`config.mk`:
```
export PLATFORM = ihp-sg13g2
export DESIGN_NAME = pipeline_hazard_ctrl
export DESIGN_NICKNAME = d
export VERILOG_FILES = /design/src/rtl/cpu_pkg.sv /design/src/rtl/sat_counter.sv /design/src/rtl/pipeline_hazard_ctrl.sv
export SDC_FILE = /design/constraint.sdc
export NUM_CORES = 1
export LEC_CHECK = 0
export ABC_AREA = 1
export BUFFER_PORTS_ARGS = -buffer_cell sg13g2_buf_4
export CORE_ASPECT_RATIO = 1.2
export CORE_MARGIN = 20
export CORE_UTILIZATION = 40
export DETAILED_ROUTE_END_ITERATION = 8
export GPL_TIMING_DRIVEN = 0
export PLACE_DENSITY_LB_ADDON = 0.12
export SETUP_SLACK_MARGIN = 0.02
export SYNTH_ARGS = -nofsm -noshare
export SYNTH_HDL_FRONTEND = slang
export SYNTH_HIERARCHICAL = 1
export SYNTH_SLANG_ARGS = --single-unit
```
`constraint.sdc`:
```
create_clock -name clk_i -period 2.5 [get_ports clk_i]
set_clock_uncertainty 0.1 [all_clocks]
set_input_delay 0.5 -clock clk_i [delete_from_list [all_inputs] [get_ports clk_i]]
set_output_delay 0.5 -clock clk_i [all_outputs]
set_load 0.02 [all_outputs]
```
`src/rtl/cpu_pkg.sv`:
```
// Shared CPU definitions: FSM state encoding, register address width, NOP word.
package cpu_pkg;

  localparam int REG_ADDR_W = 5;

  // addi x0, x0, 0
  localparam logic [31:0] NOP_INSTR = 32'h0000_0013;

  typedef enum logic [1:0] {
    ST_IDLE     = 2'd0,
    ST_RUN      = 2'd1,
    ST_MEM_WAIT = 2'd2
  } state_e;

endpackage

```
`src/rtl/sat_counter.sv`:
```
// Saturating up-counter with asynchronous active-low clear.
module sat_counter #(
  parameter int CNT_W = 32
) (
  input  logic             clk_i,
  input  logic             rst_ni,
  input  logic             inc_i,
  output logic [CNT_W-1:0] cnt_o
);

  logic [CNT_W-1:0] r_cnt;

  // Count up on inc_i, holding at all-ones instead of wrapping.
  always_ff @(posedge clk_i or negedge rst_ni) begin
    if (!rst_ni) begin
      r_cnt <= '0;
    end else if (inc_i && (r_cnt != {CNT_W{1'b1}})) begin
      r_cnt <= r_cnt + 1'b1;
    end
  end

  assign cnt_o = r_cnt;

endmodule

```
`src/rtl/pipeline_hazard_ctrl.sv`:
```
// Stall/flush scheduler for the 5-stage pipeline: load-use stalls, taken-branch
// squash, data-memory wait freeze, plus saturating event counters.
module pipeline_hazard_ctrl
  import cpu_pkg::*;
#(
  parameter int CNT_W       = 32,
  parameter int MEM_TIMEOUT = 16
) (
  input  logic                  clk_i,
  input  logic                  start_i,
  input  logic [REG_ADDR_W-1:0] id_rs1_i,
  input  logic [REG_ADDR_W-1:0] id_rs2_i,
  input  logic                  id_use_rs1_i,
  input  logic                  id_use_rs2_i,
  input  logic                  ex_memrd_i,
  input  logic [REG_ADDR_W-1:0] ex_rd_i,
  input  logic                  mem_pcsrc_i,
  input  logic                  mem_access_i,
  input  logic                  dmem_ready_i,
  output logic                  pc_we_o,
  output logic                  ifid_we_o,
  output logic                  ifid_flush_o,
  output logic                  idex_bubble_o,
  output logic                  idex_flush_o,
  output logic                  exmem_flush_o,
  output logic                  hold_o,
  output logic [1:0]            state_o,
  output logic [CNT_W-1:0]      stall_cnt_o,
  output logic [CNT_W-1:0]      flush_cnt_o,
  output logic [CNT_W-1:0]      wait_cnt_o,
  output logic                  err_o
);

  localparam logic [CNT_W-1:0] LP_TIMEOUT = CNT_W'(MEM_TIMEOUT);
  localparam logic [CNT_W-1:0] LP_MAX     = {CNT_W{1'b1}};

  state_e           r_state, w_state_nxt;
  logic [CNT_W-1:0] r_wrun, w_wrun_nxt;
  logic             r_err;
  logic             w_lu, w_mw, w_active;
  logic             w_stall_inc, w_flush_inc, w_wait_inc;

  // x0 as destination never creates a dependency.
  assign w_lu = ex_memrd_i && (ex_rd_i != '0) &&
                ((id_use_rs1_i && (id_rs1_i == ex_rd_i)) ||
                 (id_use_rs2_i && (id_rs2_i == ex_rd_i)));
  assign w_mw     = mem_access_i && !dmem_ready_i;
  assign w_active = (r_state == ST_RUN) || (r_state == ST_MEM_WAIT);

  // State register.
  always_ff @(posedge clk_i or negedge start_i) begin
    if (!start_i) r_state <= ST_IDLE;
    else          r_state <= w_state_nxt;
  end

  // Next-state: IDLE leaves on the first running edge; wait lasts while memory stalls.
  always_comb begin
    w_state_nxt = ST_IDLE;
    case (r_state)
      ST_IDLE:     w_state_nxt = ST_RUN;
      ST_RUN:      w_state_nxt = w_mw ? ST_MEM_WAIT : ST_RUN;
      ST_MEM_WAIT: w_state_nxt = w_mw ? ST_MEM_WAIT : ST_RUN;
      default:     w_state_nxt = ST_IDLE;
    endcase
  end

  // Outputs: memory wait beats branch squash beats load-use stall.
  always_comb begin
    pc_we_o       = 1'b0;
    ifid_we_o     = 1'b0;
    ifid_flush_o  = 1'b0;
    idex_bubble_o = 1'b0;
    idex_flush_o  = 1'b0;
    exmem_flush_o = 1'b0;
    hold_o        = 1'b0;
    w_stall_inc   = 1'b0;
    w_flush_inc   = 1'b0;
    w_wait_inc    = 1'b0;
    if (w_active) begin
      if (w_mw) begin
        hold_o     = 1'b1;
        w_wait_inc = 1'b1;
      end else if (mem_pcsrc_i) begin
        pc_we_o       = 1'b1;
        ifid_we_o     = 1'b1;
        ifid_flush_o  = 1'b1;
        idex_flush_o  = 1'b1;
        exmem_flush_o = 1'b1;
        w_flush_inc   = 1'b1;
      end else if (w_lu) begin
        idex_bubble_o = 1'b1;
        w_stall_inc   = 1'b1;
      end else begin
        pc_we_o   = 1'b1;
        ifid_we_o = 1'b1;
      end
    end else begin
      // IDLE and the unreachable encoding keep the pipe flushed.
      ifid_flush_o  = 1'b1;
      idex_flush_o  = 1'b1;
      exmem_flush_o = 1'b1;
    end
  end

  // Wait-run length: restarts at 1 on the first wait cycle after RUN.
  always_comb begin
    if (r_state == ST_RUN)       w_wrun_nxt = CNT_W'(1);
    else if (r_wrun == LP_MAX)   w_wrun_nxt = r_wrun;
    else                         w_wrun_nxt = r_wrun + 1'b1;
  end

  // Track the current wait run and raise the sticky timeout flag.
  always_ff @(posedge clk_i or negedge start_i) begin
    if (!start_i) begin
      r_wrun <= '0;
      r_err  <= 1'b0;
    end else if (w_active && w_mw) begin
      r_wrun <= w_wrun_nxt;
      if (w_wrun_nxt >= LP_TIMEOUT) r_err <= 1'b1;
    end
  end

  sat_counter #(.CNT_W(CNT_W)) u_stall_cnt (
    .clk_i (clk_i), .rst_ni(start_i), .inc_i(w_stall_inc), .cnt_o(stall_cnt_o)
  );
  sat_counter #(.CNT_W(CNT_W)) u_flush_cnt (
    .clk_i (clk_i), .rst_ni(start_i), .inc_i(w_flush_inc), .cnt_o(flush_cnt_o)
  );
  sat_counter #(.CNT_W(CNT_W)) u_wait_cnt (
    .clk_i (clk_i), .rst_ni(start_i), .inc_i(w_wait_inc), .cnt_o(wait_cnt_o)
  );

  assign state_o = r_state;
  assign err_o   = r_err;

endmodule

```
`ihp-sg13g2_excerpts/config.mk`:
```
# From ihp-sg13g2/config.mk (excerpt)
# The design's config.mk overrides what is set with ?=.
export DONT_USE_CELLS += \
sg13g2_lgcp_1 \
sg13g2_sighold \
sg13g2_slgcp_1 \
sg13g2_dfrbp_2
export IO_PLACER_V ?= Metal2
export IO_PLACER_H ?= Metal3
export CORE_MARGIN ?= 17.5
export PLACE_DENSITY ?= 0.65
export MIN_ROUTING_LAYER    ?= Metal2
export MAX_ROUTING_LAYER    ?= Metal5
```
`ihp-sg13g2_excerpts/tech.lef`:
```
# From ihp-sg13g2/lef/sg13g2_tech.lef (excerpt)
LAYER Metal1
  TYPE ROUTING ;
  DIRECTION HORIZONTAL ;
  PITCH 0.42 ;
  WIDTH 0.16 ;
END Metal1
LAYER Metal2
  TYPE ROUTING ;
  DIRECTION VERTICAL ;
  PITCH 0.48 ;
  WIDTH 0.20 ;
END Metal2
LAYER Metal3
  TYPE ROUTING ;
  DIRECTION HORIZONTAL ;
  PITCH 0.42 ;
  WIDTH 0.20 ;
END Metal3
LAYER Metal4
  TYPE ROUTING ;
  DIRECTION VERTICAL ;
  PITCH 0.48 ;
  WIDTH 0.20 ;
END Metal4
LAYER Metal5
  TYPE ROUTING ;
  DIRECTION HORIZONTAL ;
  PITCH 0.42 ;
  WIDTH 0.20 ;
END Metal5
# From ihp-sg13g2/lef/sg13g2_stdcell.lef (excerpt)
SITE CoreSite
  CLASS CORE ;
  SIZE 0.48 BY 3.78 ;
END CoreSite
```
`ihp-sg13g2_excerpts/setRC.tcl`:
```
# From ihp-sg13g2/setRC.tcl (excerpt)
# Resistance in kohm and capacitance in pF, per um of wire. Final timing uses extracted values instead.
set_layer_rc -layer Metal2 -resistance 2.53519E-03 -capacitance 1.69121E-04
set_layer_rc -layer Metal3 -resistance 1.54329E-03 -capacitance 1.82832E-04
set_layer_rc -layer Metal4 -resistance 6.31424E-04 -capacitance 1.66454E-04
set_layer_rc -layer Metal5 -resistance 6.84051E-04 -capacitance 8.57431E-05
set_wire_rc -signal -resistance 2.07259E-03 -capacitance 1.73072E-04
set_wire_rc -clock -resistance 2.48603E-03 -capacitance 1.44812E-04
```
`ihp-sg13g2_excerpts/cells.lib`:
```
/* An excerpt, not the whole library; the values are those that the flow read. It holds, for a
   selection of cell families, the type with the most instances after synthesis of the first run. It
   also covers part of the worst setup path after synthesis of the first run. Some of that path's
   arcs have their delay table, with only the index points near the path's slews and loads. Where
   several tables fit an arc's edges, the slowest sets its delay; tables that set no delay on this
   path are left out. The other tables are samples, cut to their first index points. Other cells,
   attributes and tables are omitted. */
/* ihp-sg13g2/lib/sg13g2_stdcell_typ_1p20V_25C.lib */
library (sg13g2_stdcell_typ_1p20V_25C) {
  delay_model : table_lookup;
  capacitive_load_unit (1,pf);
  leakage_power_unit : "1pW";
  time_unit : "1ns";
  voltage_unit : "1V";
  input_threshold_pct_fall : 50;
  input_threshold_pct_rise : 50;
  nom_temperature : 25;
  nom_voltage : 1.2;
  output_threshold_pct_fall : 50;
  output_threshold_pct_rise : 50;
  slew_lower_threshold_pct_fall : 20;
  slew_lower_threshold_pct_rise : 20;
  slew_upper_threshold_pct_fall : 80;
  slew_upper_threshold_pct_rise : 80;
  operating_conditions (sg13g2_stdcell_typ_1p20V_25C) {
    process : 1;
    temperature : 25;
    voltage : 1.2;
  }
  lu_table_template (TIMING_DELAY_7x7ds1) {
    variable_1 : input_net_transition;
    variable_2 : total_output_net_capacitance;
  }
  power_lut_template (passive_POWER_7x1ds1) {
    variable_1 : input_transition_time;
  }
  cell (sg13g2_dfrbpq_1) {
    area : 48.9888;
    cell_leakage_power : 510.516;
    pin (Q) {
      direction : "output";
      function : "IQ";
      timing () {
        related_pin : "CLK";
        timing_sense : non_unate;
        timing_type : rising_edge;
        cell_rise (TIMING_DELAY_7x7ds1) {
          index_1 ("0.0186, 0.0966");
          index_2 ("0.001, 0.0234");
          values ( \
            "0.156312, 0.221556", \
            "0.193883, 0.259702" \
          );
        }
      }
    }
    pin (CLK) {
      direction : "input";
      capacitance : 0.00276968;
      internal_power () {
        rise_power (passive_POWER_7x1ds1) {
          index_1 ("0.0186, 0.0966");
          values ( \
            "0.0110468, 0.0106605" \
          );
        }
      }
    }
    pin (D) {
      direction : "input";
      capacitance : 0.00141962;
    }
    pin (RESET_B) {
      direction : "input";
      capacitance : 0.00508666;
    }
    ff (IQ,IQN) {
      clear : "RESET_B'";
      clocked_on : "CLK";
      next_state : "D";
    }
  }
  cell (sg13g2_inv_1) {
    area : 5.4432;
    cell_leakage_power : 63.0032;
    pin (Y) {
      direction : "output";
      function : "!(A)";
    }
    pin (A) {
      direction : "input";
      capacitance : 0.00286745;
    }
  }
  cell (sg13g2_nand2_1) {
    area : 7.2576;
    cell_leakage_power : 81.2456;
    pin (Y) {
      direction : "output";
      function : "!(A*B)";
    }
    pin (A) {
      direction : "input";
      capacitance : 0.00288593;
    }
    pin (B) {
      direction : "input";
      capacitance : 0.00297812;
    }
  }
  cell (sg13g2_nand2_2) {
    area : 10.8864;
    pin (Y) {
      direction : "output";
      function : "!(A*B)";
      timing () {
        related_pin : "B";
        timing_sense : negative_unate;
        timing_type : combinational;
        cell_fall (TIMING_DELAY_7x7ds1) {
          index_1 ("0.0186, 0.0966");
          index_2 ("0.001, 0.0468");
          values ( \
            "0.0335398, 0.133185", \
            "0.0573555, 0.170153" \
          );
        }
      }
    }
    pin (A) {
      direction : "input";
      capacitance : 0.00559162;
    }
    pin (B) {
      direction : "input";
      capacitance : 0.00571313;
    }
  }
  cell (sg13g2_nor2_1) {
    area : 7.2576;
    pin (Y) {
      direction : "output";
      function : "!(A+B)";
      timing () {
        related_pin : "B";
        timing_sense : negative_unate;
        timing_type : combinational;
        cell_fall (TIMING_DELAY_7x7ds1) {
          index_1 ("0.0186, 0.0966, 0.174, 0.3294");
          index_2 ("0.001, 0.0234, 0.039");
          values ( \
            "0.0219387, 0.0737406, 0.108211", \
            "0.0431965, 0.119781, 0.157191", \
            "0.0545436, 0.154157, 0.198188", \
            "0.0688692, 0.205559, 0.262306" \
          );
        }
      }
    }
    pin (A) {
      direction : "input";
      capacitance : 0.00304068;
    }
    pin (B) {
      direction : "input";
      capacitance : 0.00291906;
    }
  }
  cell (sg13g2_o21ai_1) {
    area : 9.072;
    pin (Y) {
      direction : "output";
      function : "!((A1+A2)*B1)";
      timing () {
        related_pin : "B1";
        timing_sense : negative_unate;
        timing_type : combinational;
        when : "(!A1 * A2)";
        cell_rise (TIMING_DELAY_7x7ds1) {
          index_1 ("0.0186, 0.0966");
          index_2 ("0.001, 0.0234");
          values ( \
            "0.0262113, 0.103863", \
            "0.049992, 0.147256" \
          );
        }
      }
    }
    pin (A1) {
      direction : "input";
      capacitance : 0.00337155;
    }
    pin (A2) {
      direction : "input";
      capacitance : 0.0033406;
    }
    pin (B1) {
      direction : "input";
      capacitance : 0.00320963;
    }
  }
  cell (sg13g2_xnor2_1) {
    area : 14.5152;
    cell_leakage_power : 194.767;
    pin (Y) {
      direction : "output";
      function : "!(A^B)";
    }
    pin (A) {
      direction : "input";
      capacitance : 0.00562179;
    }
    pin (B) {
      direction : "input";
      capacitance : 0.00508831;
    }
  }
}
```
# Word level (Yosys, flattened, before mapping)
# Index checks and enable logic that the tools add are counted.
# Widths: inputs -> output; s select.
# totals
mem_bits_rw,0
latchBits,0
out_inout_bits,106
n_memories,0
mem_bits_ro,0
inputBits,23
ff_bits,131
# op_classes
n_lt_le_gt_ge,1
mul,0
shifts,0
n_bitwise,0
eq_ne,8
reduce_logical,16
div,0
n_addsub,4
n_mux,18
# ops
op,n
$add 32x1->32 const B,4
$ne 32x32->1 const B,3
$mux 32,2
$eq 32x32->1 const B,1
$ge 32x5->1 const B,1
$mux 1,14
$eq 5x5->1,2
$logic_and 1x1->1,9
$reduce_bool 5->1,1
$pmux 2 s2,1
$eq 2x1->1 const B,1
$eq 2x2->1 const B,1
$logic_not 2->1,1
$logic_or 1x1->1,2
$mux 2,1
$reduce_and 2->1,1
$reduce_or 2->1,1
$logic_not 1->1,1

# Depth between registers and ports, before layout
# Gate-level depths: netlist of the first run.
# depth
ltp_word,9
ltp_mapped,20
depth_no_buf,20

# By module
# Netlist of the first run, hierarchy kept.
# modules_own_cells
mod,seq_area_each_um2,cells_each,instances,area_per_inst_um2
sat_counter,1567.6,211,3,3155.2
pipeline_hazard_ctrl,1714.6,298,1,4033.3

# Worst setup path before layout of the first run
# Ideal clock, no wire load.
# synth_path
path_type,register to register
from,reg r_wrun[1]
to,"reg r_err, in the netlist err_o"
stages_incl_launch_ff,20
arrival_ns,2.405
path_buffers,1
synth_period_minus_slack_ns,2.621
setup_time_ns,0.116
path_slack_ns,-0.121
cell_sequence,dfrbpq_1 > nand2_2 > nor3_2 > nand4_1 > nor3_2 > nand4_1 > nor3_2 > nand4_1 > nor3_2 > nand4_1 > nor3_2 > nand3b_1 > buf_4 > o21ai_1 > nor2_1 > nand2_1 > nor2_1 > nand2_1 > nand2_1 > nand2_1
# synth_via
elab_chain_len,5
word_cells_on_any_way,6
# synth_rtl
element,line_no,source
from (decl),pipeline_hazard_ctrl.sv:38,"logic [CNT_W-1:0] r_wrun, w_wrun_nxt;"
from (signal assigned),pipeline_hazard_ctrl.sv:118,r_wrun <= w_wrun_nxt;
$add 32x1->32 / $eq 32x32->1 (equally long branches),"pipeline_hazard_ctrl.sv:109, pipeline_hazard_ctrl.sv:108",
$mux 32 *,pipeline_hazard_ctrl.sv:108,else if (r_wrun == LP_MAX) w_wrun_nxt = r_wrun;
$mux 32 *,pipeline_hazard_ctrl.sv:107,if (r_state == ST_RUN) w_wrun_nxt = CNT_W'(1);
$ge 32x5->1 *,pipeline_hazard_ctrl.sv:119,if (w_wrun_nxt >= LP_TIMEOUT) r_err <= 1'b1;
$reduce_and 2->1 (no source line) *,--,
to (signal assigned),pipeline_hazard_ctrl.sv:116,r_err <= 1'b0;
to (signal assigned),pipeline_hazard_ctrl.sv:119,
to (decl),pipeline_hazard_ctrl.sv:39,logic r_err;
# Mark *: on every way between the ends. The rest lies on a longest branch, timed or not.
# A chain may end at the register's enable or synchronous reset.

# Final worst setup path of the first run
# Same ends and word-level chain as after synthesis.

# The excerpt's cells in the synthesized netlist of the first run
# synth_cells_by_type
lib_cell,n,area_um2
nand2_1,210,1524.1
dfrbpq_1,131,6417.5
inv_1,101,549.8
xnor2_1,55,798.3
o21ai_1,54,489.9
nor2_1,52,377.4
nand2_2,7,76.2
other types (19),321,3265.8
all cells,931,13499.1

# Cell delays on the worst setup path before layout of the first run
# Ideal clock, no wire load.
# synth_path_start
path_type,register to register
launch_clock_arrival_ns,0.0000
# synth_path_arcs
lib_cell,arc,edge_in_out,in_slew_ns,fanout,load_pF,cell_delay_ns,out_arrival_ns
dfrbpq_1,CLK to Q,rise to rise,0.0000,3,0.0113,0.1774,0.1774
nand2_2,B to Y,rise to fall,0.0568,4,0.0167,0.0815,0.2588
nor3_2,C to Y,fall to rise,0.0648,4,0.0139,0.1196,0.3784
nand4_1,A to Y,rise to fall,0.1276,3,0.0133,0.1960,0.5745
nor3_2,C to Y,fall to rise,0.1886,4,0.0140,0.1520,0.7264
nand4_1,A to Y,rise to fall,0.1444,4,0.0159,0.2242,0.9507
nor3_2,C to Y,fall to rise,0.2160,5,0.0169,0.1726,1.1233
nand4_1,A to Y,rise to fall,0.1646,3,0.0133,0.2091,1.3324
nor3_2,C to Y,fall to rise,0.1941,3,0.0110,0.1377,1.4701
nand4_1,A to Y,rise to fall,0.1282,6,0.0248,0.2938,1.7639
nor3_2,C to Y,fall to rise,0.3018,4,0.0124,0.1654,1.9294
nand3b_1,B to Y,rise to fall,0.1511,1,0.0036,0.1106,2.0399
buf_4,A to X,fall to fall,0.0716,7,0.0196,0.1009,2.1408
o21ai_1,B1 to Y,fall to rise,0.0316,2,0.0059,0.0479,2.1888
nor2_1,B to Y,rise to fall,0.0976,1,0.0029,0.0497,2.2385
nand2_1,B to Y,fall to rise,0.0319,1,0.0030,0.0368,2.2753
nor2_1,B to Y,rise to fall,0.0282,1,0.0029,0.0291,2.3044
nand2_1,B to Y,fall to rise,0.0225,1,0.0029,0.0333,2.3377
nand2_1,A to Y,rise to fall,0.0260,1,0.0028,0.0402,2.3779
nand2_1,A to Y,fall to rise,0.0304,1,0.0014,0.0271,2.4051
# synth_capture
arrival_ns,2.4051
t_required_ns,2.2838
path_slack_ns,-0.1213

==> results.sh, run 1 <==
export IMPL_outcome="finished, violations left"
export IMPL_violations="fanout limit, setup timing"
export IMPL_post_place_ws_ns=-0.891
export IMPL_drcViolationCount=0
export IMPL_grt_total_usage=0.0848
export IMPL_crit_chain="nand2_2 > nor3_2 > nand4_1 > nor3_2 > nand4_1 > buf_2 > nor3_2 > nand3_1 > nor3_2 > nand3_1 > nor3_2 > nand3_1 > buf_2 > nor3_2 > buf_8 > buf_8 > nor3_2 > nand2_2 > nor3_2 > nand2_2 > nand2_2 > nand2_2"
export IMPL_ys_top_cells_by_count="nand2_1, dfrbpq_1, inv_1, nand3_1, xnor2_1"
export IMPL_postPlaceCellArea_um2=15800
export IMPL_vias_per_cell=5.66
export IMPL_synth_compound_area_share=0.0757
export IMPL_muxShareOfSynthArea=0
export IMPL_clock_fmax_mhz=370
export IMPL_syn_area_um2=13500
export IMPL_synth_comb_area_leader="simple AND/OR/NAND/NOR gates"
export IMPL_min_from="err_o"
export IMPL_wl_per_cell_um=24.9
export IMPL_dr_first_iter_drc_count=244
export IMPL_synth_xor_area_frac=0.0720
export IMPL_drv_fanout=1
export IMPL_die_area_um2=50100
export IMPL_die_h_um=241
export IMPL_overflow=0
export IMPL_final_cells=1241
export IMPL_synthCells=931
export IMPL_worst_slack_ns=-0.203
export IMPL_ys_warnings_count=6
export IMPL_grt_setup_unrepaired="yes"
export IMPL_cp_end_kind="flop"
export IMPL_postRouteAntennaNets=0
export IMPL_drtPass1Iterations=4
export IMPL_coreArea_um2=32900
export IMPL_metal2Wirelength_um=16900
export IMPL_design_area_um2=18300
export IMPL_setup_violations=27
export IMPL_synth_simple_area_share=0.307
export IMPL_synthDominantCellAreaShare=0.475
export IMPL_ir_worst_vdd_uv=6580
export IMPL_cts_hold_buf=0
export IMPL_cts_root_buf="buf_8"
export IMPL_synth_largest_area_cell="dfrbpq_1"
export IMPL_diodes=0
export IMPL_clock_sinks=131
export IMPL_antenna_found_initial=0
export IMPL_synthTopCellsByArea="dfrbpq_1, nand2_1, xnor2_1"
export IMPL_nWellTaps=0
export IMPL_nNetsFinal=1263
export IMPL_cts_tree="built"
export IMPL_regArea_um2=6430
export IMPL_ys_ff_latch=131
export IMPL_cp_startpoint="r_wrun[1]"
export IMPL_hold_class="reg -> reg"
export IMPL_rows=52
export IMPL_cpMostUsedCell="nor3_2"
export IMPL_grt_pass1_wl_um=48800
export IMPL_multi_input_area_um2=6280
export IMPL_synth_cell_types=26
export IMPL_htreeDepth=5
export IMPL_crit_slowest_cell="dfrbpq_2"
export IMPL_finalCriticalPeriod_ns=2.70
export IMPL_maxSlewViolCount=0
export IMPL_ys_flop_type="dfrbpq_1"
export IMPL_fin_crit_sh=1.08
export IMPL_required_ns=2.65
export IMPL_critPathMaxFanout=4
export IMPL_hold_viol_final=0
export IMPL_clkLatencyLatePin_ns=0.37
export IMPL_place_congestion=0.506
export IMPL_dpl_cell_count=1114
export IMPL_clkSlewWorstSetupHoldPaths_ns=0.03
export IMPL_metal4_length_um=852
export IMPL_area_growth_pct=35.3
export IMPL_final_core_util=0.555
export IMPL_detailed_place_hpwl_um=22800
export IMPL_synth_most_common_cell="nand2_1"
export IMPL_power_density_nw_per_um2=349
export IMPL_slowest_delay_ns=0.19
export IMPL_drt_total_wl_um=30900
export IMPL_start_kind="flop"
export IMPL_relSlewSlack=0.870
export IMPL_grt_max_degree=17
export IMPL_syn_area_per_cell_um2=14.5
export IMPL_drv_cap=0
export IMPL_die_w_um=208
export IMPL_ioPinCount=129
export IMPL_cts_made_buffers=49
export IMPL_yosysSeqAreaShare=0.475
export IMPL_total_leakage_power_nw=1040
export IMPL_n_fill_cell=1865
export IMPL_initial_utilization=0.410
export IMPL_critical_path_class="reg -> reg"
export IMPL_drive_above_1_share=0.230
export IMPL_grt_pass1_vias=7164
export IMPL_totalPowerFinal_mw=6.38
export IMPL_cts_buffer_depth=3
export IMPL_synth_nets=954
export IMPL_cp_data_arrival_time_ns=2.86
export IMPL_io_buffers=128
export IMPL_dr_wl_metal3_um=13100
export IMPL_num_vias=7018
export IMPL_r2r_start="r_wrun[1]"
export IMPL_worstMarginPinSlew_ns=0.325
==> layer usage <==
layer / GRT usage / vias up / part of all wire
Metal5: 0 / - / 0
Metal4: 0.00220 / 0 / 0.028
Metal3: 0.130 / 138 / 0.42
Metal2: 0.216 / 3137 / 0.55
Metal1: - / 3743 / -
==> registers in the layout, indices dropped and copies added (netlist names) <==
signal	cells
u_flush_cnt/cnt_o	32
err_o	1
u_wait_cnt/cnt_o	32
state_o	2
r_wrun	32
u_stall_cnt/cnt_o	32
==> placed cells by master (no fill, tap or decap), types with 5 or more instances in the layout <==
cell      Yosys  final
a21oi_1      53     48
a21oi_2       0      5
and2_1       12     12
and3_1        7      7
buf_1        19    121
buf_16        0     19
buf_2         6     19
buf_4         7    140
buf_8         4     44
dfrbpq_1    131    125
dfrbpq_2      0      6
inv_1       101    103
nand2_1     210    197
nand2_2       7     20
nand2b_1      7      7
nand3_1      65     65
nand4_1      15     15
nor2_1       52     49
nor2b_1      54     51
nor3_1       26     20
nor3_2       18     24
nor4_1        7      7
o21ai_1      54     54
xnor2_1      55     55
xor2_1       12     12
==> critical path, delay by kind of cell (launching register included) <==
kind | cells | cell delay, ns
flip-flops | 1 | 0.19
AND/OR/NAND/NOR | 18 | 1.86
buffers and inverters | 4 | 0.43
==> what timing repair did <==
action                                  CTS  global route
endpoints found under the setup margin  113           105
resized for setup                        35            37
setup buffers                            48            32
pin swaps                                33            36
==> where the power goes <==
part | total, mW | switching (mW) | internal (mW)
Combinational | 0.662 | 0.374 | 0.287
Clock | 2.68 | 0.777 | 1.90
Sequential | 3.04 | 0.0667 | 2.97
Total | 6.38 | 1.22 | 5.16
==> cell families (layout without fill, tap and decap cells) <==
group / count (synthesis) / count (layout)
and+or+nand+nor: 485 / 485
AOI/OAI and AO/OA: 111 / 111
DFF: 131 / 131
xor gates and xnor gates: 67 / 67
buffers and inverters: 137 / 447
==> metrics by stage <==
step	hold WS [ns]	TNS [ns]
global route	0.208	-12.90
global placement	0.180	-18.96
floorplan	0.168	-0.976
CTS	0.183	-1.12
finish	0.191	-4.12
detailed placement	0.181	-39.87
==> path summary, 6_finish.rpt <==
| kind | endpoint | slack, ns | cells after the start |
|---|---|---|---|
| setup / recovery | err_o | -0.20 | 22 |
| hold / removal | err_o | 0.19 | 2 |
| setup reg to reg | err_o | -0.20 | 22 |
| hold reg to reg | err_o | 0.19 | 2 |
| max in group asynchronous | u_wait_cnt/cnt_o[30] | 1.04 | 5 |
| min in group asynchronous | r_wrun[26] | 0.59 | 3 |
==> area by class of cell <==
class,instances,area share
timing repair buffer,259,0.168
buffer,35,0.0230
multi-input combinational,663,0.344
inverter,101,0.0302
sequential,131,0.352
clock inverter,3,0.000894
clock buffer,49,0.0824
Note: power is estimated with default switching activity, not from simulation.
==> run 2, diff against run 1 <==
--- a/config.mk
+++ b/config.mk
@@ -13,7 +13,9 @@
 export DETAILED_ROUTE_END_ITERATION = 8
 export GPL_TIMING_DRIVEN = 0
 export PLACE_DENSITY_LB_ADDON = 0.12
+export REMOVE_ABC_BUFFERS = 1
 export SETUP_SLACK_MARGIN = 0.02
+export SLEW_MARGIN = 10
 export SYNTH_ARGS = -nofsm -noshare
 export SYNTH_HDL_FRONTEND = slang
 export SYNTH_HIERARCHICAL = 1
==> constraint.sdc (replaced) <==
create_clock -name clk_i -period 2.3 [get_ports clk_i]
set_clock_uncertainty 0.1 [all_clocks]
set_input_delay 0.46 -clock clk_i [delete_from_list [all_inputs] [get_ports clk_i]]
set_output_delay 0.46 -clock clk_i [all_outputs]
set_load 0.02 [all_outputs]
==> run 2 against run 1 <==
  * The flow still finishes with violations (fanout limit, setup timing)
  * Die area is the same
  * Core utilization grew 2.5 points
  * Worst hold slack lost 0.0031 ns
  * Critical path depth grew 9
  * Routed wire length grew 2.3%
  * Via count grew 4.8%
  * Sequential power grew 8.6%
  * Non-clock buffer count grew 53
  * Combinational power grew 13%
  * Worst setup slack lost 0.056 ns
  * Largest power group unchanged
==> results.sh, run 2 (same netlist as run 1, synthesis figures left out) <==
export IMPL_clkPwrFrac=0.419
export IMPL_start_kind="flop"
export IMPL_overflow=0
export IMPL_fin_tns_setup_ns=-3.18
export IMPL_clock_fmax_mhz=391
export IMPL_totalPowerFinal_mw=6.97
export IMPL_ioPinCount=129
export IMPL_finalCriticalPeriod_ns=2.56
export IMPL_postPlaceCellArea_um2=15500
export IMPL_grt_total_usage=0.0844
export IMPL_cts_made_buffers=49
export IMPL_cts_buffer_depth=3
export IMPL_postRouteAntennaNets=0
export IMPL_required_ns=2.46
export IMPL_drcViolationCount=0
export IMPL_io_buffers=128
export IMPL_cts_hold_buf=0
export IMPL_drive_above_1_share=0.275
export IMPL_htreeDepth=5
export IMPL_diodes=0
export IMPL_vias_per_cell=5.68
export IMPL_hold_class="reg -> reg"
export IMPL_die_area_um2=50100
export IMPL_r2r_start="r_wrun[1]"
export IMPL_critPathMaxFanout=3
export IMPL_hold_viol_final=0
export IMPL_power_switching_mw=1.35
export IMPL_p_sw_frac=0.193
export IMPL_grt_pass1_vias=7251
export IMPL_nWellTaps=0
export IMPL_detailed_place_hpwl_um=21500
export IMPL_num_vias=7352
export IMPL_cts_root_buf="buf_8"
export IMPL_cts_tree="built"
export IMPL_coreArea_um2=32900
export IMPL_min_from="err_o"
export IMPL_p_int_mw=5.62
export IMPL_setup_violations=32
export IMPL_antenna_found_initial=0
export IMPL_final_cells=1294
export IMPL_grt_max_degree=17
export IMPL_drv_cap=0
export IMPL_relSlewSlack=0.892
export IMPL_worst_slack_ns=-0.259
export IMPL_die_h_um=241
export IMPL_wl_per_cell_um=24.4
export IMPL_crit_slowest_cell="dfrbpq_2"
export IMPL_slowest_delay_ns=0.19
export IMPL_cp_startpoint="r_wrun[1]"
export IMPL_place_congestion=0.516
export IMPL_critical_path_class="reg -> reg"
export IMPL_seq_power_share=0.473
export IMPL_grt_setup_unrepaired="yes"
export IMPL_combPwrFrac=0.107
export IMPL_maxSlewViolCount=0
export IMPL_layout_commonest_cell="nand2_1"
export IMPL_clkSlewWorstSetupHoldPaths_ns=0.02
export IMPL_worstMarginPinSlew_ns=0.271
export IMPL_rows=52
export IMPL_initial_utilization=0.410
export IMPL_final_core_util=0.579
export IMPL_power_density_nw_per_um2=365
export IMPL_nNetsFinal=1316
export IMPL_die_w_um=208
export IMPL_violations="fanout limit, setup timing"
export IMPL_drtPass1Iterations=4
export IMPL_cp_end_kind="flop"
export IMPL_ir_worst_vdd_uv=13500
export IMPL_total_leakage_power_nw=1010
export IMPL_outcome="finished, violations left"
export IMPL_design_area_um2=19100
export IMPL_area_growth_pct=41.3
export IMPL_fin_crit_sh=1.11
export IMPL_cpMostUsedCell="buf_1"
export IMPL_drt_total_wl_um=31600
export IMPL_dr_first_iter_drc_count=413
export IMPL_mostFrequentLayoutCells="nand2_1, buf_1, buf_4"
export IMPL_grt_pass1_wl_um=48700
export IMPL_cp_data_arrival_time_ns=2.72
export IMPL_clkLatencyLatePin_ns=0.37
export IMPL_drv_fanout=1
export IMPL_dpl_cell_count=1096
export IMPL_clock_sinks=131
-- run 2: cell count changes in the layout (fill, tap and decap cells not counted), moves of 4 or more --
cell,previous run,this run
buf_1,121,158
buf_16,19,23
buf_2,19,26
dfrbpq_1,125,117
dfrbpq_2,6,14
inv_1,103,97
inv_2,1,7
nand2_1,197,175
nand2_2,20,42
nor2b_1,51,43
nor2b_2,3,11
nor3_1,20,15
nor3_2,24,29
-- run 2: timing repair --
action | in CTS | in global routing
pin swaps | 46 | 56
setup buffers | 129 | 51
resized for setup | 90 | 106
endpoints found under the setup margin | 127 | 123
-- run 2: per-layer routing --
metal	global-route usage	wire, um	vias up
Metal5	0	8	-
Metal3	0.123	12700	188
Metal1	-	-	3847
Metal4	0.00299	1220	2
Metal2	0.222	17600	3315
-- run 2: power by group through the flow --
stage / clock (mW) / combinational [mW] / sequential (mW)
after floorplan: 0 / 0.255 / 3.36
after global placement: 0 / 0.597 / 3.32
after detailed placement: 0 / 0.654 / 3.32
after CTS: 2.95 / 0.682 / 3.30
after global routing: 3.07 / 0.817 / 3.31
final: 2.92 / 0.748 / 3.30
-- run 2: critical path: cells and delay by family, from the launching register on --
family | cells | cell delay (ns)
buffers and inverters | 20 | 1.38
and+or+nand+nor | 9 | 0.57
DFF | 1 | 0.19
AOI/OAI and AO/OA | 2 | 0.21
-- run 2: cell type report --
| type | instances | area [um^2] |
|---|---|---|
| flip-flops and latches | 131 | 6440 |
| repair buffers | 347 | 4080 |
| clock inverters | 3 | 16.3 |
| multi-input cells | 663 | 6460 |
| inverters | 101 | 562 |
| fillers | 1779 | 13900 |
| clock buffers | 49 | 1500 |
-- run 2: final timing paths --
| check | end | slack [ns] | depth (start not counted) |
|---|---|---|---|
| max | err_o | -0.26 | 31 |
| min | err_o | 0.19 | 2 |
| max reg2reg | err_o | -0.26 | 31 |
| min reg2reg | err_o | 0.19 | 2 |
| max in group asynchronous | u_flush_cnt/cnt_o[1] | 0.96 | 5 |
| min in group asynchronous | u_wait_cnt/cnt_o[26] | 0.55 | 3 |
-- run 2: stage by stage --
step	setup WS [ns]	hold slack (ns)
3_5_place_dp	-1.09	0.180
2_1_floorplan	-0.774	0.168
5_1_grt	-0.486	0.212
4_1_cts	-0.243	0.188
6_report	-0.259	0.188
3_3_place_gp	-1.93	0.182
==> run 3, diff against run 2 <==
--- a/config.mk
+++ b/config.mk
@@ -7,6 +7,8 @@
 export LEC_CHECK = 0
 export ABC_AREA = 1
 export BUFFER_PORTS_ARGS = -buffer_cell sg13g2_buf_4
+export CELL_PAD_IN_SITES_DETAIL_PLACEMENT = 1
+export CELL_PAD_IN_SITES_GLOBAL_PLACEMENT = 1
 export CORE_ASPECT_RATIO = 1.2
 export CORE_MARGIN = 20
 export CORE_UTILIZATION = 40
@@ -20,3 +22,4 @@
 export SYNTH_HDL_FRONTEND = slang
 export SYNTH_HIERARCHICAL = 1
 export SYNTH_SLANG_ARGS = --single-unit
+export TNS_END_PERCENT = 10
==> run 3 against run 2 <==
  * The flow still finishes with violations (fanout limit, setup timing)
  * Core utilization fell by 2.2 points
  * Register-to-register slack worse by 0.17 ns
  * Sequential power about the same
  * Critical path depth decreased by 8
  * Clock power barely moved
  * Die area is the same
  * Worst hold slack gained 0.0034 ns
  * Critical path type unchanged
  * Highest routed layer unchanged
==> results.sh, run 3 (same netlist as run 1, synthesis figures left out) <==
export IMPL_p_sw_frac=0.192
export IMPL_ioPinCount=129
export IMPL_place_congestion=0.509
export IMPL_finalCriticalPeriod_ns=2.73
export IMPL_wl_per_cell_um=26.4
export IMPL_cts_buffer_depth=3
export IMPL_diodes=0
export IMPL_nWellTaps=0
export IMPL_drt_total_wl_um=32100
export IMPL_clock_sinks=131
export IMPL_antenna_found_initial=0
export IMPL_n_fill_cell=2236
export IMPL_combPwrFrac=0.102
export IMPL_violations="fanout limit, setup timing"
export IMPL_relSlewSlack=0.895
export IMPL_dpl_cell_count=1097
export IMPL_cts_made_buffers=49
export IMPL_io_buffers=128
export IMPL_fin_crit_sh=1.19
export IMPL_mostFrequentLayoutCells="nand2_1, buf_4, dfrbpq_1"
export IMPL_drcViolationCount=0
export IMPL_multi_input_area_um2=6360
export IMPL_die_w_um=208
export IMPL_overflow=0
export IMPL_layout_commonest_cell="nand2_1"
export IMPL_grt_total_usage=0.0873
export IMPL_regArea_um2=6440
export IMPL_seq_power_share=0.477
export IMPL_clkPwrFrac=0.421
export IMPL_postRouteAntennaNets=0
export IMPL_clkSlewWorstSetupHoldPaths_ns=0.02
export IMPL_num_vias=6926
export IMPL_outcome="finished, violations left"
export IMPL_drv_cap=0
export IMPL_vias_per_cell=5.69
export IMPL_total_leakage_power_nw=929
export IMPL_setup_violations=68
export IMPL_nNetsFinal=1239
export IMPL_critical_path_class="reg -> reg"
export IMPL_cts_root_buf="buf_8"
export IMPL_r2r_slack_ns=-0.43
export IMPL_worst_slack_ns=-0.431
export IMPL_critPathMaxFanout=3
export IMPL_ir_worst_vdd_uv=6940
export IMPL_cts_tree="built"
export IMPL_grt_pass1_wl_um=50800
export IMPL_initial_utilization=0.410
export IMPL_postPlaceCellArea_um2=15500
export IMPL_coreArea_um2=32900
export IMPL_hold_viol_final=0
export IMPL_fin_tns_setup_ns=-9.33
export IMPL_die_area_um2=50100
export IMPL_power_density_nw_per_um2=379
export IMPL_clock_fmax_mhz=366
export IMPL_whs_ns=0.192
export IMPL_grt_max_degree=17
export IMPL_detailed_place_hpwl_um=22900
export IMPL_grt_pass1_vias=7509
export IMPL_drtPass1Iterations=6
export IMPL_worstMarginPinSlew_ns=0.262
export IMPL_drv_fanout=1
export IMPL_start_kind="flop"
export IMPL_rows=52
export IMPL_htreeDepth=5
export IMPL_p_int_mw=5.61
export IMPL_clkLatencyLatePin_ns=0.37
export IMPL_die_h_um=241
export IMPL_cp_end_kind="flop"
export IMPL_design_area_um2=18300
export IMPL_power_switching_mw=1.34
export IMPL_drive_above_1_share=0.264
export IMPL_grt_setup_unrepaired="yes"
export IMPL_required_ns=2.46
export IMPL_dr_first_iter_drc_count=247
export IMPL_maxSlewViolCount=0
export IMPL_final_cells=1217
export IMPL_hold_class="reg -> reg"
export IMPL_cp_data_arrival_time_ns=2.89
export IMPL_cts_hold_buf=0
export IMPL_area_growth_pct=35.8
## run 3: cell count changes in the layout (fill, tap and decap cells not counted), moves of 5 or more
cell / delta
buf_1: -65
buf_2: -9
a21oi_1: +5
a21oi_2: -5
nor3_1: +5
nor3_2: -5
## run 3: routing by layer
| metal | global-route usage | wire length (um) | part of all wire | vias up |
|---|---|---|---|---|
| Metal3 | 0.137 | 14100 | 0.44 | 59 |
| Metal4 | 0 | 346 | 0.011 | 2 |
| Metal5 | 0 | 6 | 0.00019 | - |
| Metal2 | 0.221 | 17700 | 0.55 | 3188 |
| Metal1 | - | - | - | 3677 |
## run 3: metrics by stage
stage                     utilization  power, mW  worst slack [ns]
after floorplan                     -       3.61            -0.774
after detailed placement        0.471       3.98             -1.49
after global routing            0.557       7.17            -0.622
final                           0.557       6.94            -0.431
after global placement          0.455       3.92             -1.96
after CTS                       0.549       6.97            -0.393
## run 3: worst paths after layout
check / from / to / cells past startpoint
min in group asynchronous: start_i / r_wrun[28] / 3
max in group asynchronous: start_i / u_stall_cnt/cnt_o[19] / 6
min: u_stall_cnt/cnt_o[25] / u_stall_cnt/cnt_o[25] / 1
max reg2reg: r_wrun[1] / err_o / 23
min reg2reg: u_stall_cnt/cnt_o[25] / u_stall_cnt/cnt_o[25] / 1
max: r_wrun[1] / err_o / 23
## run 3: power groups by stage
stage | Clock (mW) | Sequential (mW) | Combinational, mW
final | 2.92 | 3.31 | 0.711
after global routing | 3.07 | 3.32 | 0.785
after CTS | 2.95 | 3.31 | 0.711
after detailed placement | 0 | 3.32 | 0.660
after global placement | 0 | 3.32 | 0.599
after floorplan | 0 | 3.36 | 0.255
## run 3: cell type report
cell class,instances,area share
flip-flops and latches,131,0.351
repair buffers,270,0.188
inverters,101,0.0303
clock inverters,3,0.000891
multi-input cells,663,0.347
clock buffers,49,0.0821
## run 3: repair_timing
| action | 4_1_cts | 5_1_grt |
|---|---|---|
| gates resized for setup | 114 | 48 |
| pin swaps | 33 | 37 |
| setup buffers | 78 | 13 |
| cloned | 0 | 0 |
| endpoints found under the setup margin | 127 | 125 |
## run 3: worst max-delay path, stage by stage (launching register included)
cell      delay (ns)
dfrbpq_2        0.19
nand2_2         0.07
nor3_2          0.10
nand4_1         0.17
nor3_2          0.15
nand4_1         0.18
buf_2           0.13
nor3_2          0.11
buf_2           0.12
nand4_1         0.13
nor3_2          0.11
nand4_1         0.13
buf_2           0.12
buf_8           0.08
nor2_2          0.08
nand2_2         0.10
xor2_1          0.12
nand2_1         0.09
nor2_2          0.09
nand2_2         0.06
nor2_2          0.06
nand2_2         0.05
nand2_2         0.04
nand2_2         0.04
